## src/rtl/net_res_pkg.sv

```systemverilog
// Shared types for the multi-driven net resolver: 4-state levels in 2-bit
// encoding and the run-time net-type modes.
package net_res_pkg;

    typedef enum logic [1:0] {L0, L1, LZ, LX} lvl4_t;

    typedef enum logic [1:0] {M_TRI, M_WAND, M_WOR, M_TRI1} net_mode_t;

    function automatic logic is_conflict(lvl4_t lvl);
        return lvl == LX;
    endfunction

endpackage

```

## src/rtl/net_res_bit.sv

```systemverilog
// Combinational resolution of one net bit from all drivers under the selected
// net type. Only the presence of a 0 or 1 driver matters, not the count.
module net_res_bit
    import net_res_pkg::*;
#(
    parameter int unsigned NDRV = 4
) (
    input  logic [NDRV-1:0] en,
    input  logic [NDRV-1:0] val,
    input  net_mode_t       mode,
    output lvl4_t           lvl
);

    logic any0;
    logic any1;

    assign any0 = |(en & ~val);
    assign any1 = |(en & val);

    always_comb begin
        lvl = LZ;
        unique case (mode)
            M_TRI: begin
                if (any0 && any1) lvl = LX;
                else if (any1)    lvl = L1;
                else if (any0)    lvl = L0;
                else              lvl = LZ;
            end
            M_TRI1: begin
                if (any0 && any1) lvl = LX;
                else if (any0)    lvl = L0;
                else              lvl = L1;
            end
            M_WAND: begin
                if (any0)         lvl = L0;
                else if (any1)    lvl = L1;
                else              lvl = LZ;
            end
            M_WOR: begin
                if (any1)         lvl = L1;
                else if (any0)    lvl = L0;
                else              lvl = LZ;
            end
            default: lvl = LZ;
        endcase
    end

endmodule

```

## src/rtl/net_resolver_pipe.sv

```systemverilog
// Registered multi-driver net resolver: per-bit resolution, one-stage
// valid/ready register and a saturating count of conflicting words.
module net_resolver_pipe
    import net_res_pkg::*;
#(
    parameter int unsigned NDRV  = 4,
    parameter int unsigned WIDTH = 8,
    parameter int unsigned CNT_W = 8
) (
    input  logic                    clk,
    input  logic                    rst_n,
    input  logic                    in_valid,
    output logic                    in_ready,
    input  logic [1:0]              mode_i,
    input  logic [NDRV*WIDTH-1:0]   drv_val_i,
    input  logic [NDRV*WIDTH-1:0]   drv_en_i,
    output logic                    out_valid,
    input  logic                    out_ready,
    output logic [2*WIDTH-1:0]      res_o,
    output logic                    conflict_o,
    output logic [CNT_W-1:0]        conflict_cnt_o,
    input  logic                    clr_cnt_i
);

    net_mode_t          mode;
    lvl4_t              lvl_w [WIDTH];
    logic [2*WIDTH-1:0] res_d, res_q;
    logic               conflict_d, conflict_q;
    logic               valid_q;
    logic [CNT_W-1:0]   cnt_d, cnt_q;
    logic               accept;
    logic               inc;

    assign mode = net_mode_t'(mode_i);

    for (genvar b = 0; b < WIDTH; b++) begin : g_bit
        logic [NDRV-1:0] en_b;
        logic [NDRV-1:0] val_b;
        for (genvar d = 0; d < NDRV; d++) begin : g_drv
            assign en_b[d]  = drv_en_i[d*WIDTH+b];
            assign val_b[d] = drv_val_i[d*WIDTH+b];
        end
        net_res_bit #(.NDRV(NDRV)) u_bit (
            .en  (en_b),
            .val (val_b),
            .mode(mode),
            .lvl (lvl_w[b])
        );
        assign res_d[2*b +: 2] = lvl_w[b];
    end

    always_comb begin
        conflict_d = 1'b0;
        for (int b = 0; b < WIDTH; b++) begin
            conflict_d = conflict_d | is_conflict(lvl_w[b]);
        end
    end

    assign in_ready = !valid_q || out_ready;
    assign accept   = in_valid && in_ready;
    assign inc      = accept && conflict_d;

    // A clear coinciding with a counted word leaves exactly that word counted.
    always_comb begin
        cnt_d = cnt_q;
        if (clr_cnt_i) begin
            cnt_d = inc ? CNT_W'(1) : '0;
        end else if (inc && cnt_q != '1) begin
            cnt_d = cnt_q + CNT_W'(1);
        end
    end

    always_ff @(posedge clk or negedge rst_n) begin
        if (!rst_n) begin
            valid_q    <= 1'b0;
            res_q      <= {WIDTH{LZ}};
            conflict_q <= 1'b0;
            cnt_q      <= '0;
        end else begin
            cnt_q <= cnt_d;
            if (accept) begin
                valid_q    <= 1'b1;
                res_q      <= res_d;
                conflict_q <= conflict_d;
            end else if (out_ready) begin
                valid_q <= 1'b0;
            end
        end
    end

    assign out_valid      = valid_q;
    assign res_o          = res_q;
    assign conflict_o     = conflict_q;
    assign conflict_cnt_o = cnt_q;

endmodule

```

## config.mk

```make
export PLATFORM = ihp-sg13g2
export DESIGN_NAME = net_resolver_pipe
export DESIGN_NICKNAME = d
export VERILOG_FILES = /design/src/rtl/net_res_pkg.sv /design/src/rtl/net_res_bit.sv /design/src/rtl/net_resolver_pipe.sv
export SDC_FILE = /design/constraint.sdc
export NUM_CORES = 1
export LEC_CHECK = 0
export BUFFER_PORTS_ARGS = -buffer_cell sg13g2_buf_2
export CELL_PAD_IN_SITES_DETAIL_PLACEMENT = 0
export CELL_PAD_IN_SITES_GLOBAL_PLACEMENT = 2
export CORE_ASPECT_RATIO = 1.2
export CORE_UTILIZATION = 28
export DETAILED_ROUTE_END_ITERATION = 10
export PLACE_DENSITY = 0.88
export SLEW_MARGIN = 40
export SYNTH_ARGS = -nofsm -noshare
export SYNTH_HDL_FRONTEND = slang
export SYNTH_SLANG_ARGS = --single-unit
export TNS_END_PERCENT = 50
```

## constraint.sdc

```tcl
create_clock -name clk -period 1.8 [get_ports clk]
set_clock_uncertainty 0.1 [all_clocks]
set_input_delay 0.18 -clock clk [delete_from_list [all_inputs] [get_ports clk]]
set_output_delay 0.18 -clock clk [all_outputs]
set_load 0.05 [all_outputs]
```

## ihp-sg13g2_excerpts/config.mk

```make
# Excerpt of ihp-sg13g2/config.mk
# The design's config.mk overrides what is set with ?=.
export DONT_USE_CELLS += \
sg13g2_lgcp_1 \
sg13g2_sighold \
sg13g2_slgcp_1 \
sg13g2_dfrbp_2
export MIN_ROUTING_LAYER    ?= Metal2
export MAX_ROUTING_LAYER    ?= Metal5
```

## ihp-sg13g2_excerpts/tech.lef

```lef
# Excerpt of ihp-sg13g2/lef/sg13g2_tech.lef
LAYER Metal1
  TYPE ROUTING ;
  DIRECTION HORIZONTAL ;
  PITCH 0.42 ;
  WIDTH 0.16 ;
END Metal1
LAYER Metal2
  TYPE ROUTING ;
  DIRECTION VERTICAL ;
  PITCH 0.48 ;
  WIDTH 0.20 ;
END Metal2
LAYER Metal3
  TYPE ROUTING ;
  DIRECTION HORIZONTAL ;
  PITCH 0.42 ;
  WIDTH 0.20 ;
END Metal3
LAYER Metal4
  TYPE ROUTING ;
  DIRECTION VERTICAL ;
  PITCH 0.48 ;
  WIDTH 0.20 ;
END Metal4
LAYER Metal5
  TYPE ROUTING ;
  DIRECTION HORIZONTAL ;
  PITCH 0.42 ;
  WIDTH 0.20 ;
END Metal5
# Excerpt of ihp-sg13g2/lef/sg13g2_stdcell.lef
SITE CoreSite
  CLASS CORE ;
  SIZE 0.48 BY 3.78 ;
END CoreSite
```

## ihp-sg13g2_excerpts/setRC.tcl

```tcl
# Excerpt of ihp-sg13g2/setRC.tcl
# Resistance in kohm and capacitance in pF, per um of wire. Final timing uses extracted values instead.
set_layer_rc -layer Metal2 -resistance 2.53519E-03 -capacitance 1.69121E-04
set_layer_rc -layer Metal3 -resistance 1.54329E-03 -capacitance 1.82832E-04
set_layer_rc -layer Metal4 -resistance 6.31424E-04 -capacitance 1.66454E-04
set_layer_rc -layer Metal5 -resistance 6.84051E-04 -capacitance 8.57431E-05
set_wire_rc -signal -resistance 2.07259E-03 -capacitance 1.73072E-04
set_wire_rc -clock -resistance 2.48603E-03 -capacitance 1.44812E-04
```

## ihp-sg13g2_excerpts/cells.lib

```liberty
/* Parts of the Liberty data used for synthesis and timing (excerpt, values as in the source). It
   holds, for a selection of cell families, the type with the most total area after synthesis of the
   first run. It also covers part of the worst setup path after layout of the first run. Some of
   that path's arcs have their delay table, in full. Further tables are examples, with their first
   few index points only. Everything else is left out. */
/* ihp-sg13g2/lib/sg13g2_stdcell_typ_1p20V_25C.lib */
library (sg13g2_stdcell_typ_1p20V_25C) {
  delay_model : table_lookup;
  capacitive_load_unit (1,pf);
  leakage_power_unit : "1pW";
  time_unit : "1ns";
  voltage_unit : "1V";
  nom_temperature : 25;
  nom_voltage : 1.2;
  operating_conditions (sg13g2_stdcell_typ_1p20V_25C) {
    process : 1;
    temperature : 25;
    voltage : 1.2;
  }
  lu_table_template (TIMING_DELAY_7x7ds1) {
    variable_1 : input_net_transition;
    variable_2 : total_output_net_capacitance;
  }
  power_lut_template (passive_POWER_7x1ds1) {
    variable_1 : input_transition_time;
  }
  cell (sg13g2_a21oi_1) {
    area : 9.072;
    cell_leakage_power : 114.477;
    pin (Y) {
      direction : "output";
      function : "!((A1*A2)+B1)";
      max_capacitance : 0.3;
    }
    pin (A1) {
      direction : "input";
      capacitance : 0.00301392;
    }
    pin (A2) {
      direction : "input";
      capacitance : 0.00304949;
    }
    pin (B1) {
      direction : "input";
      capacitance : 0.00287829;
    }
  }
  cell (sg13g2_and4_1) {
    area : 14.5152;
    pin (X) {
      direction : "output";
      function : "(A*B*C*D)";
      max_capacitance : 0.3;
      timing () {
        related_pin : "B";
        timing_sense : positive_unate;
        timing_type : combinational;
        cell_rise (TIMING_DELAY_7x7ds1) {
          index_1 ("0.0186, 0.0966, 0.174, 0.3294, 0.6408, 1.263, 2.5074");
          index_2 ("0.001, 0.0234, 0.039, 0.0648, 0.108, 0.18, 0.3");
          values ( \
            "0.127583, 0.210797, 0.255763, 0.328406, 0.44857, 0.647727, 0.979931", \
            "0.157046, 0.240545, 0.285983, 0.35858, 0.478557, 0.678141, 1.0117", \
            "0.18056, 0.26552, 0.311143, 0.383898, 0.504006, 0.703886, 1.036", \
            "0.217087, 0.304998, 0.350972, 0.42413, 0.544678, 0.744496, 1.07682", \
            "0.270831, 0.3647, 0.411112, 0.48413, 0.604255, 0.804193, 1.13718", \
            "0.345623, 0.453648, 0.501508, 0.574126, 0.69408, 0.894551, 1.22651", \
            "0.453219, 0.583462, 0.636456, 0.712449, 0.833553, 1.03429, 1.36555" \
          );
        }
      }
    }
    pin (A) {
      direction : "input";
      capacitance : 0.00236977;
    }
    pin (B) {
      direction : "input";
      capacitance : 0.00249579;
    }
    pin (C) {
      direction : "input";
      capacitance : 0.00249119;
    }
    pin (D) {
      direction : "input";
      capacitance : 0.00249915;
    }
  }
  cell (sg13g2_dfrbpq_1) {
    area : 48.9888;
    cell_leakage_power : 510.516;
    pin (Q) {
      direction : "output";
      function : "IQ";
      max_capacitance : 0.3;
    }
    pin (CLK) {
      direction : "input";
      capacitance : 0.00276968;
      internal_power () {
        rise_power (passive_POWER_7x1ds1) {
          index_1 ("0.0186, 0.0966");
          values ( \
            "0.0110468, 0.0106605" \
          );
        }
      }
    }
    pin (D) {
      direction : "input";
      capacitance : 0.00141962;
    }
    pin (RESET_B) {
      direction : "input";
      capacitance : 0.00508666;
    }
    ff (IQ,IQN) {
      clear : "RESET_B'";
      clocked_on : "CLK";
      next_state : "D";
    }
  }
  cell (sg13g2_nand2b_1) {
    area : 9.072;
    cell_leakage_power : 128.618;
    pin (Y) {
      direction : "output";
      function : "!(!A_N*B)";
      max_capacitance : 0.3;
    }
    pin (A_N) {
      direction : "input";
      capacitance : 0.00224218;
    }
    pin (B) {
      direction : "input";
      capacitance : 0.00302537;
    }
  }
  cell (sg13g2_nand4_1) {
    area : 10.8864;
    pin (Y) {
      direction : "output";
      function : "!(A*B*C*D)";
      max_capacitance : 0.3;
      timing () {
        related_pin : "D";
        timing_sense : negative_unate;
        timing_type : combinational;
        cell_fall (TIMING_DELAY_7x7ds1) {
          index_1 ("0.0186, 0.0966, 0.174, 0.3294, 0.6408, 1.263, 2.5074");
          index_2 ("0.001, 0.0234, 0.039, 0.0648, 0.108, 0.18, 0.3");
          values ( \
            "0.0829563, 0.26089, 0.383439, 0.585524, 0.924268, 1.4886, 2.429", \
            "0.108794, 0.289985, 0.412895, 0.615797, 0.954387, 1.51909, 2.45905", \
            "0.1265, 0.313436, 0.436884, 0.639755, 0.978807, 1.54337, 2.48389", \
            "0.15249, 0.354015, 0.480567, 0.684932, 1.02435, 1.58912, 2.53059", \
            "0.187634, 0.422377, 0.557601, 0.77073, 1.11463, 1.68012, 2.62139", \
            "0.228723, 0.531543, 0.685669, 0.918641, 1.28188, 1.86062, 2.80524", \
            "0.284925, 0.693449, 0.885356, 1.15815, 1.56272, 2.18255, 3.1595" \
          );
        }
      }
    }
    pin (A) {
      direction : "input";
      capacitance : 0.00287103;
    }
    pin (B) {
      direction : "input";
      capacitance : 0.00301034;
    }
    pin (C) {
      direction : "input";
      capacitance : 0.00302907;
    }
    pin (D) {
      direction : "input";
      capacitance : 0.00299934;
    }
  }
  cell (sg13g2_o21ai_1) {
    area : 9.072;
    cell_leakage_power : 126.64;
    pin (Y) {
      direction : "output";
      function : "!((A1+A2)*B1)";
      max_capacitance : 0.3;
    }
    pin (A1) {
      direction : "input";
      capacitance : 0.00337155;
    }
    pin (A2) {
      direction : "input";
      capacitance : 0.0033406;
    }
    pin (B1) {
      direction : "input";
      capacitance : 0.00320963;
    }
  }
}
```

After elaboration in Yosys (flattened, before gate mapping)
Cells that the tools add are included.
- add/sub/neg operators: 1
- equality and inequality tests: 12
- muxes and demuxes: 69
- bitwise gates (word level): 31
- reduce and logical (&&, ||, !) cells: 32
- operators by type and width (kind ; count):
    2-bit two-way mux ; 48
    4-bit AND ; 16
    2-bit one-hot mux with 4 select lines ; 8
    4-bit OR reduction ; 16
    4-bit NOT ; 8
    2-bit equality test, second input constant ; 10
    8-bit two-way mux ; 2
    1-bit logical AND ; 11
    1-bit two-way mux ; 11
    8-bit by 1-bit adder with 8-bit output, second input constant ; 1
    8-bit != test, second input constant ; 1
    1-bit bitwise OR ; 7
    2-bit nonzero test ; 2
    2-bit by 1-bit equality test with 1-bit output, second input constant ; 1
    2-bit logical NOT ; 1
    1-bit logical NOT ; 1
    1-bit logical OR ; 1
- bits in registers: 26
- input bits: 71
- logic and storage cells: 149

Logic depth before layout (Yosys ltp)
Gate-level depths: netlist of the first run.
- word-level depth: 19
- mapped depth: 8
- gate-level depth less buffers: 7

By module
Synthesis of the first run repeated with hierarchy kept, for this count alone.
- cell total of the unflattened synthesis: 266
- area, all modules: 3709.4 µm²
- by module, submodules not included (module ; instances ; cells an instance ; area each (µm²)):
    net_resolver_pipe ; 1 ; 114 ; 2171.7
    net_res_bit ; 8 ; 19 ; 192.2

Worst setup path before layout of the first run
No wires, ideal clock.
- path kind: reg-to-reg
- from: register valid_q, in the netlist out_valid
- to: register cnt_q[3], in the netlist conflict_cnt_o[3]
- library setup time: 122 ps
- data arrival time: 1356 ps
- required time: 1578 ps
- path slack: 222 ps
- stages on the path, launching flop included: 7
- path buffers: 0
- clock period less this slack: 1578 ps
- cells stage by stage: dfrbpq_1 -> nand2b_1 -> nand2_1 -> nor2_1 -> nand4_1 -> nor3_2 -> mux2_1
- cells in the longest elaborated chain, start to end: 6
- RTL lines (item ; line ; text):
    start, declared ; net_resolver_pipe.sv:29 ; logic valid_q;
    start signal, assigned ; net_resolver_pipe.sv:75 ; valid_q <= 1'b0;
    start signal, assigned ; net_resolver_pipe.sv:82 ; valid_q <= 1'b1;
    start signal, assigned ; net_resolver_pipe.sv:86 ; valid_q <= 1'b0;
    1-bit logical NOT ; net_resolver_pipe.sv:59 ; assign in_ready = !valid_q || out_ready;
    1-bit logical OR ; net_resolver_pipe.sv:59 ;
    via in_ready ; net_resolver_pipe.sv:13 ; output logic in_ready,
    1-bit logical AND ; net_resolver_pipe.sv:60 ; assign accept = in_valid && in_ready;
    1-bit logical AND ; net_resolver_pipe.sv:61 ; assign inc = accept && conflict_d;
    1-bit logical AND ; net_resolver_pipe.sv:68 ; end else if (inc && cnt_q != '1) begin
    2-bit nonzero test (no line) ; - ;
    end signal, assigned ; net_resolver_pipe.sv:80 ; cnt_q <= cnt_d;
    end, declared ; net_resolver_pipe.sv:30 ; logic [CNT_W-1:0] cnt_d, cnt_q;
The timed path passes the listed nets, and every way through them passes these cells.
A chain may end at the register's enable or synchronous reset.

Final worst setup path of the first run
- from: register cnt_q[0], in the netlist conflict_cnt_o[0]
- to: register cnt_q[3], in the netlist conflict_cnt_o[3]
- cells in the longest elaborated chain, start to end: 3
- elaborated cells between the ends (all ways): 6
- classes of those cells: 1 x add/sub; 1 x eq/ne; 2 x mux; 2 x reduce/logical
- RTL lines (item ; line):
    8-bit by 1-bit adder with 8-bit output or 8-bit != test (tied branches) ; net_resolver_pipe.sv:69, net_resolver_pipe.sv:68
    8-bit two-way mux or 1-bit logical AND (tied branches) ; net_resolver_pipe.sv:68
    8-bit two-way mux or 2-bit nonzero test (tied branches) ; -
Parallel ways exist; a longest one is shown, timed or not. The select of a mux whose other input is x is not followed.

Cells and area after synthesis of the first run, for the excerpt's cell types
- instances and area (cell ; count ; area (µm²)):
    dfrbpq_1 ; 26 ; 1273.7
    nand2b_1 ; 31 ; 281.2
    a21oi_1 ; 25 ; 226.8
    o21ai_1 ; 17 ; 154.2
    nand4_1 ; 7 ; 76.2
    and4_1 ; 3 ; 43.5
    other types (23) ; 151 ; 1425.6
    all cells ; 260 ; 3481.3

Cell delays on the worst setup path of the routed design of the first run
Extracted parasitics: loads include the wires, and delays are computed at the effective capacitance, not at the whole load.
- path kind: reg-to-reg
- launch clock arrival: 0.1970 ns
- arcs (cell ; timing arc ; edges ; wire delay to the input (ns) ; input slew (ns) ; load (pF) ; cell delay (ns) ; output arrival (ns)):
    dfrbpq_1 ; CLK to Q ; rise to rise ; 0.0000 ; 0.0516 ; 0.0265 ; 0.2461 ; 0.4431
    and4_1 ; B to X ; rise to rise ; 0.0003 ; 0.1132 ; 0.0086 ; 0.1907 ; 0.6341
    and2_1 ; B to X ; rise to rise ; 0.0001 ; 0.0592 ; 0.0138 ; 0.1266 ; 0.7607
    nand4_1 ; D to Y ; rise to fall ; 0.0001 ; 0.0675 ; 0.0240 ; 0.2835 ; 1.0443
    inv_1 ; A to Y ; fall to rise ; 0.0005 ; 0.2858 ; 0.0138 ; 0.1384 ; 1.1831
    nor3_2 ; B to Y ; rise to fall ; 0.0001 ; 0.1150 ; 0.0058 ; 0.0648 ; 1.2480
    mux2_1 ; S to X ; fall to rise ; 0.0000 ; 0.0469 ; 0.0030 ; 0.1338 ; 1.3819
- data arrival time: 1.3819 ns
- required time: 1.7784 ns
- path slack: 0.3965 ns

==> results of run 1 <==
cells by family (layout without fill, tap and decap cells):
logic type	count (synthesis)	in the layout	share of synthesized area
multiplexers	5	5	0.0261
AND/OR/NAND/NOR	126	126	0.328
buffers and inverters	28	135	0.0552
flip-flops	26	26	0.366
XOR/XNOR	2	2	0.00834
AO/OA/AOI/OAI	73	73	0.217
report_power, final:
group	total, mW	switching, mW	internal (mW)
combinational	0.436	0.274	0.162
clock	0.236	0.129	0.106
sequential	0.883	0.0242	0.859
total	1.56	0.427	1.13
metal layers:
metal	GRT usage	part of all wire	vias to the layer above
Metal5	0	0	-
Metal1	-	-	1144
Metal3	0.0907	0.42	4
Metal4	0	0.00090	0
Metal2	0.142	0.58	945
Yosys cell counts, drive strengths merged:
master       count  area (um2)
xor2             1        14.5
nand2           31         229
and3             2        25.4
dlygate4sd2      1        14.5
nand2b          31         281
xnor2            1        14.5
mux2             5        90.7
and4             3        43.5
a21oi           25         227
buf              7        68.9
nand3           12         109
nor3            13         132
a221oi           4        58.1
nor4             1        10.9
or2              2        18.1
inv             20         109
nor2b            8        72.6
a22oi           15         163
or3              2        29.0
a21o            12         152
dfrbpq          26        1270
and2             7        63.5
nand4            7        76.2
nor2             7        50.8
o21ai           17         154
cell type report:
type / instances / area, um2 / share of cell area
Clock inverter: 2 / 10.9 / 0.00245
Sequential cell: 26 / 1270 / 0.287
Multi-Input combinational cell: 206 / 2020 / 0.454
Inverter: 20 / 109 / 0.0245
Timing Repair Buffer: 108 / 962 / 0.216
Clock buffer: 5 / 72.6 / 0.0163
critical path, cell delays in order (launching register included):
cell	delay, ns
dfrbpq_1	0.25
and4_1	0.19
and2_1	0.13
nand4_1	0.28
inv_1	0.14
nor3_2	0.06
mux2_1	0.13
state kept, by name, indices dropped and copies added (netlist names):
| name | flops |
|---|---|
| res_o | 16 |
| conflict_cnt_o | 8 |
| out_valid | 1 |
| conflict_o | 1 |
per-stage QoR:
step	power (mW)	hold WS, ns	instance area [um2]	std cells
after global placement	1.33	0.173	4360	360
after floorplan	1.17	0.162	3480	260
after global routing	1.63	0.0204	4440	367
after detailed placement	1.33	0.176	4360	360
after CTS	1.57	0.0219	4440	367
final	1.56	0.0267	4440	367
layout by cell type (no fill, tap or decap), types with 3 or more instances in the layout:
cell type  count
a221oi_1       4
a22oi_1       15
a21o_1        12
nand4_1        7
a21oi_1       25
dfrbpq_1      26
buf_2         98
and4_1         3
nor2b_1        8
nor2_1         7
inv_1         22
nand3_1       12
nand2_1       30
buf_4          5
mux2_1         5
buf_1         10
nor3_1        11
and2_1         7
o21ai_1       17
nand2b_1      31
final timing paths:
| check | start | cells after the start | end |
|---|---|---|---|
| setup / recovery | conflict_cnt_o[0]$_DFFE_PN0P_ | 6 | conflict_cnt_o[3]$_DFFE_PN0P_ |
| hold / removal | clr_cnt_i | 2 | conflict_cnt_o[7]$_DFFE_PN0P_ |
| setup reg to reg | conflict_cnt_o[0]$_DFFE_PN0P_ | 6 | conflict_cnt_o[3]$_DFFE_PN0P_ |
| hold reg to reg | res_o[5]$_DFFE_PN1P_ | 2 | res_o[5]$_DFFE_PN1P_ |
| max in group asynchronous | rst_n | 3 | res_o[12]$_DFFE_PN0P_ |
| min in group asynchronous | rst_n | 1 | conflict_cnt_o[6]$_DFFE_PN0P_ |
==> flow_metrics.tcl, run 1 <==
set metrics [dict create \
    syn_avg_cell_area_um2 13.4 \
    slew_headroom 0.874 \
    power.leakage_nw 477 \
    post_cts.repair.setup_buffers 0 \
    rows 31 \
    clk_pin_slew_worst_paths_ns 0.05 \
    cts_sinks 26 \
    vias_per_cell 5.70 \
    grt_pass1_vias 2274 \
    cts_buffers 5 \
    dieArea_um2 21500 \
    hold_path.class "primary input to flip-flop" \
    fillers 819 \
    cts_tree "built" \
    area_growth_pct 27.6 \
    wl_metal2_um 5180 \
    reg2reg_slack_ns 0.40 \
    hold_violations 0 \
    wl_metal3_um 3750 \
    synth_cell_type_count 29 \
    grtUsageTotal 0.0569 \
    core_area_um2 11900 \
    pin_count 98 \
    grt_pass1_wl_um 13900 \
    netlist_area_um2 3480 \
    place_ws_ns 0.210 \
    ys_warn_count 1 \
    fin_nets 438 \
    post_cts_resized 0 \
    cap_violations 0 \
    clkLatencyLatePin_ns 0.20 \
    drcViolationCount 0 \
    first_pass_iters 4 \
    tns_ns 0 \
    setup_viol 0 \
    irDropWorstVdd_uv 2950 \
    route.final.wire_length_um 8940 \
    start_util 0.293 \
    hpwl_um 7570 \
    post-route-period-util 0.780 \
    slew_viol_final 0 \
    antenna_found_initial 0 \
    gp_congestion 0.551 \
    n_tap_cell 0 \
    drt_iter0_drc 74 \
    rsz0062_at_grt "no" \
    postLayoutCoreUtil 0.374 \
    ant_nets 0 \
    crit_fanout 6 \
    cp.arrival_ns 1.38 \
    cp.required_ns 1.78 \
    startpoint_type "flip-flop" \
    final_layout_size_suffix_gt1_frac 0.294 \
    syn_inst 260 \
    path_class "flip-flop to flip-flop" \
    worstMarginPinSlew_ns 0.315 \
    ys_seq_area_frac 0.366 \
    grt_max_degree 9 \
    drv_fanout 0 \
    power.density_nw_per_um2 350 \
    outcome "completed" \
    synth_nets 331 \
    hold_buffers 0 \
    fmax_ghz 0.712 \
    clock-root-buffer "buf_4" \
    dr_wl_metal4_um 8 \
    clock_path_buffers 2 \
    n_antenna_cell 0 \
    end_kind "flip-flop" \
    globalRouteOverflowTotal 0 \
    htree_levels 2 \
    wl_per_cell_um 24.3 \
    worst_slack_ns 0.396 \
    die_h_um 157 \
    numPortBuffers 97 \
    ys_ff_latch 26 \
    vias 2093 \
    die_x_um 137 \
    layout_min_cycle_time_ns 1.40 \
]
Power figures use the tool's default switching activity.
==> run 2: changes to the inputs <==
- clock period: 1.8 -> 1.4 ns (I/O delays scaled with it)
==> run 2 against run 1 <==
Against the previous run:
- count of clock-buffer cells in the layout unchanged
- final cell count is 6.5% higher
- die area did not move
- sequential cell count unchanged
- critical path type is now primary input to flip-flop
- largest cell class unchanged
==> flow_metrics.tcl, run 2 (synthesis results as in run 1) <==
set metrics [dict create \
    final_common_cell "buf_2" \
    worst_slack_ns 0.145 \
    htree_levels 2 \
    slew_viol_final 0 \
    total_power_mw 2.02 \
    route.final.wire_length_um 8960 \
    clock-root-buffer "buf_4" \
    n_tap_cell 0 \
    cts_buffers 5 \
    globalRouteOverflowTotal 0 \
    placed_cell_area_um2 4530 \
    end_kind "flip-flop" \
    area_growth_pct 33.1 \
    post_cts.repair.setup_buffers 0 \
    wl_per_cell_um 22.9 \
    fin_area_um2 4630 \
    cap_violations 0 \
    hold_violations 0 \
    first_pass_iters 4 \
    clkLatencyLatePin_ns 0.20 \
    drcViolationCount 0 \
    n_antenna_cell 0 \
    die_x_um 137 \
    grt_pass1_wl_um 13700 \
    cts_sinks 26 \
    crit_fanout 6 \
    drt_iter0_drc 95 \
    slew_headroom 0.891 \
    rsz0062_at_grt "no" \
    holdWs_ns 0.00934 \
    path_class "primary input to flip-flop" \
    hpwl_um 7720 \
    swShare 0.275 \
    core_area_um2 11900 \
    dieArea_um2 21500 \
    place_ws_ns -0.0691 \
    antenna_found_initial 0 \
    fmax_ghz 0.797 \
    cp_slowest_cell "and4_1" \
    cp.arrival_ns 1.24 \
    layout_common_cells "97 x buf_2, 34 x buf_1, 31 x nand2b_1, 29 x nand2_1" \
    power.leakage_nw 471 \
    grtUsageTotal 0.0563 \
    comb_power_share 0.289 \
    pin_count 98 \
    grt_pass1_vias 2179 \
    outcome "completed" \
    instances_no_fill 391 \
    post-route-period-util 0.896 \
    power.density_nw_per_um2 436 \
    vias_per_cell 5.36 \
    worstMarginPinSlew_ns 0.273 \
    hold_path.class "primary input to flip-flop" \
    largest_register_ff_count 16 \
    numPortBuffers 97 \
    numPlacedInstances 383 \
    fin_nets 462 \
    internal_power_mw 1.47 \
    rows 31 \
    gp_congestion 0.563 \
    clock_path_buffers 2 \
    p_seq_frac 0.560 \
    cp.required_ns 1.39 \
    drv_fanout 0 \
    setup_viol 0 \
    clk_pin_slew_worst_paths_ns 0.05 \
    seq_area_um2 1280 \
    vias 2095 \
    grt_max_degree 9 \
    irDropWorstVdd_uv 7060 \
    ant_nets 0 \
    p_sw_uw 555 \
    path_cells "buf_2 > nand2b_1 > nand4_1 > a221oi_1 > and4_1 > and2_1 > nor3_2 > mux2_1" \
    fillers 786 \
    startpoint_type "primary input" \
    multiInputGateArea_um2 2020 \
    cts_tree "built" \
    die_h_um 157 \
    max_stage_delay_ns 0.23 \
    final_layout_size_suffix_gt1_frac 0.281 \
    power.clock.fraction 0.150 \
    layout_min_cycle_time_ns 1.25 \
    start_util 0.293 \
]
==> run 2: changes by cell type in the layout (fill, tap and decap cells not counted), sizes merged <==
cell,before,now
buf,113,136
dlygate4sd3,0,1
==> run 2: layer usage <==
layer / vias to the layer above / wire, um / track usage
Metal5: - / 0 / 0
Metal4: 0 / 68 / 0
Metal3: 22 / 3520 / 0.0831
Metal2: 879 / 5380 / 0.149
Metal1: 1194 / - / -
==> run 2: cell type report <==
type                       count  share of cell area
clock buffer                   5              0.0157
inverter                      20              0.0235
timing repair buffer         132               0.247
clock inverter                 2             0.00235
sequential                    26               0.275
multi-input combinational    206               0.437
==> run 2: power by group through the flow <==
stage / sequential [mW] / clock [mW] / combinational [mW]
floorplan: 1.23 / 0 / 0.274
global placement: 1.15 / 0 / 0.581
detailed placement: 1.15 / 0 / 0.587
CTS: 1.13 / 0.319 / 0.592
global route: 1.14 / 0.349 / 0.641
finish: 1.13 / 0.304 / 0.585
==> run 2: final timing paths <==
check                                                   start                             to  slack (ns)  cells past startpoint
worst min-delay path                                 in_valid          out_valid$_DFFE_PN0P_       0.009                      2
worst max-delay path                            drv_val_i[22]  conflict_cnt_o[3]$_DFFE_PN0P_        0.15                      8
min in group asynchronous                               rst_n           res_o[8]$_DFFE_PN0P_        0.05                      1
worst max register to register  conflict_cnt_o[3]$_DFFE_PN0P_  conflict_cnt_o[3]$_DFFE_PN0P_        0.16                      7
worst min register to register           res_o[1]$_DFFE_PN1P_           res_o[1]$_DFFE_PN1P_        0.18                      2
max in group asynchronous                               rst_n          res_o[14]$_DFFE_PN0P_        0.85                      2
==> run 2: worst max-delay path: cells and delay by family <==
kind,cells,cell delay [ns]
buf+inv,1,0.06
compound gates,1,0.21
simple gates,5,0.69
mux,1,0.13
==> run 2: timing repair <==
item | in CTS | in global routing
hold buffers | 1 | 0
gates resized for setup | 0 | 0
endpoints found under the hold margin | 1 | 0
endpoints found under the setup margin | 0 | 0
==> run 2: through the flow <==
step	util	TNS, ns
detailed placement	0.382	-0.259
floorplan	-	0
CTS	0.390	0
finish	0.390	0
global route	0.390	0
global placement	0.382	-0.164
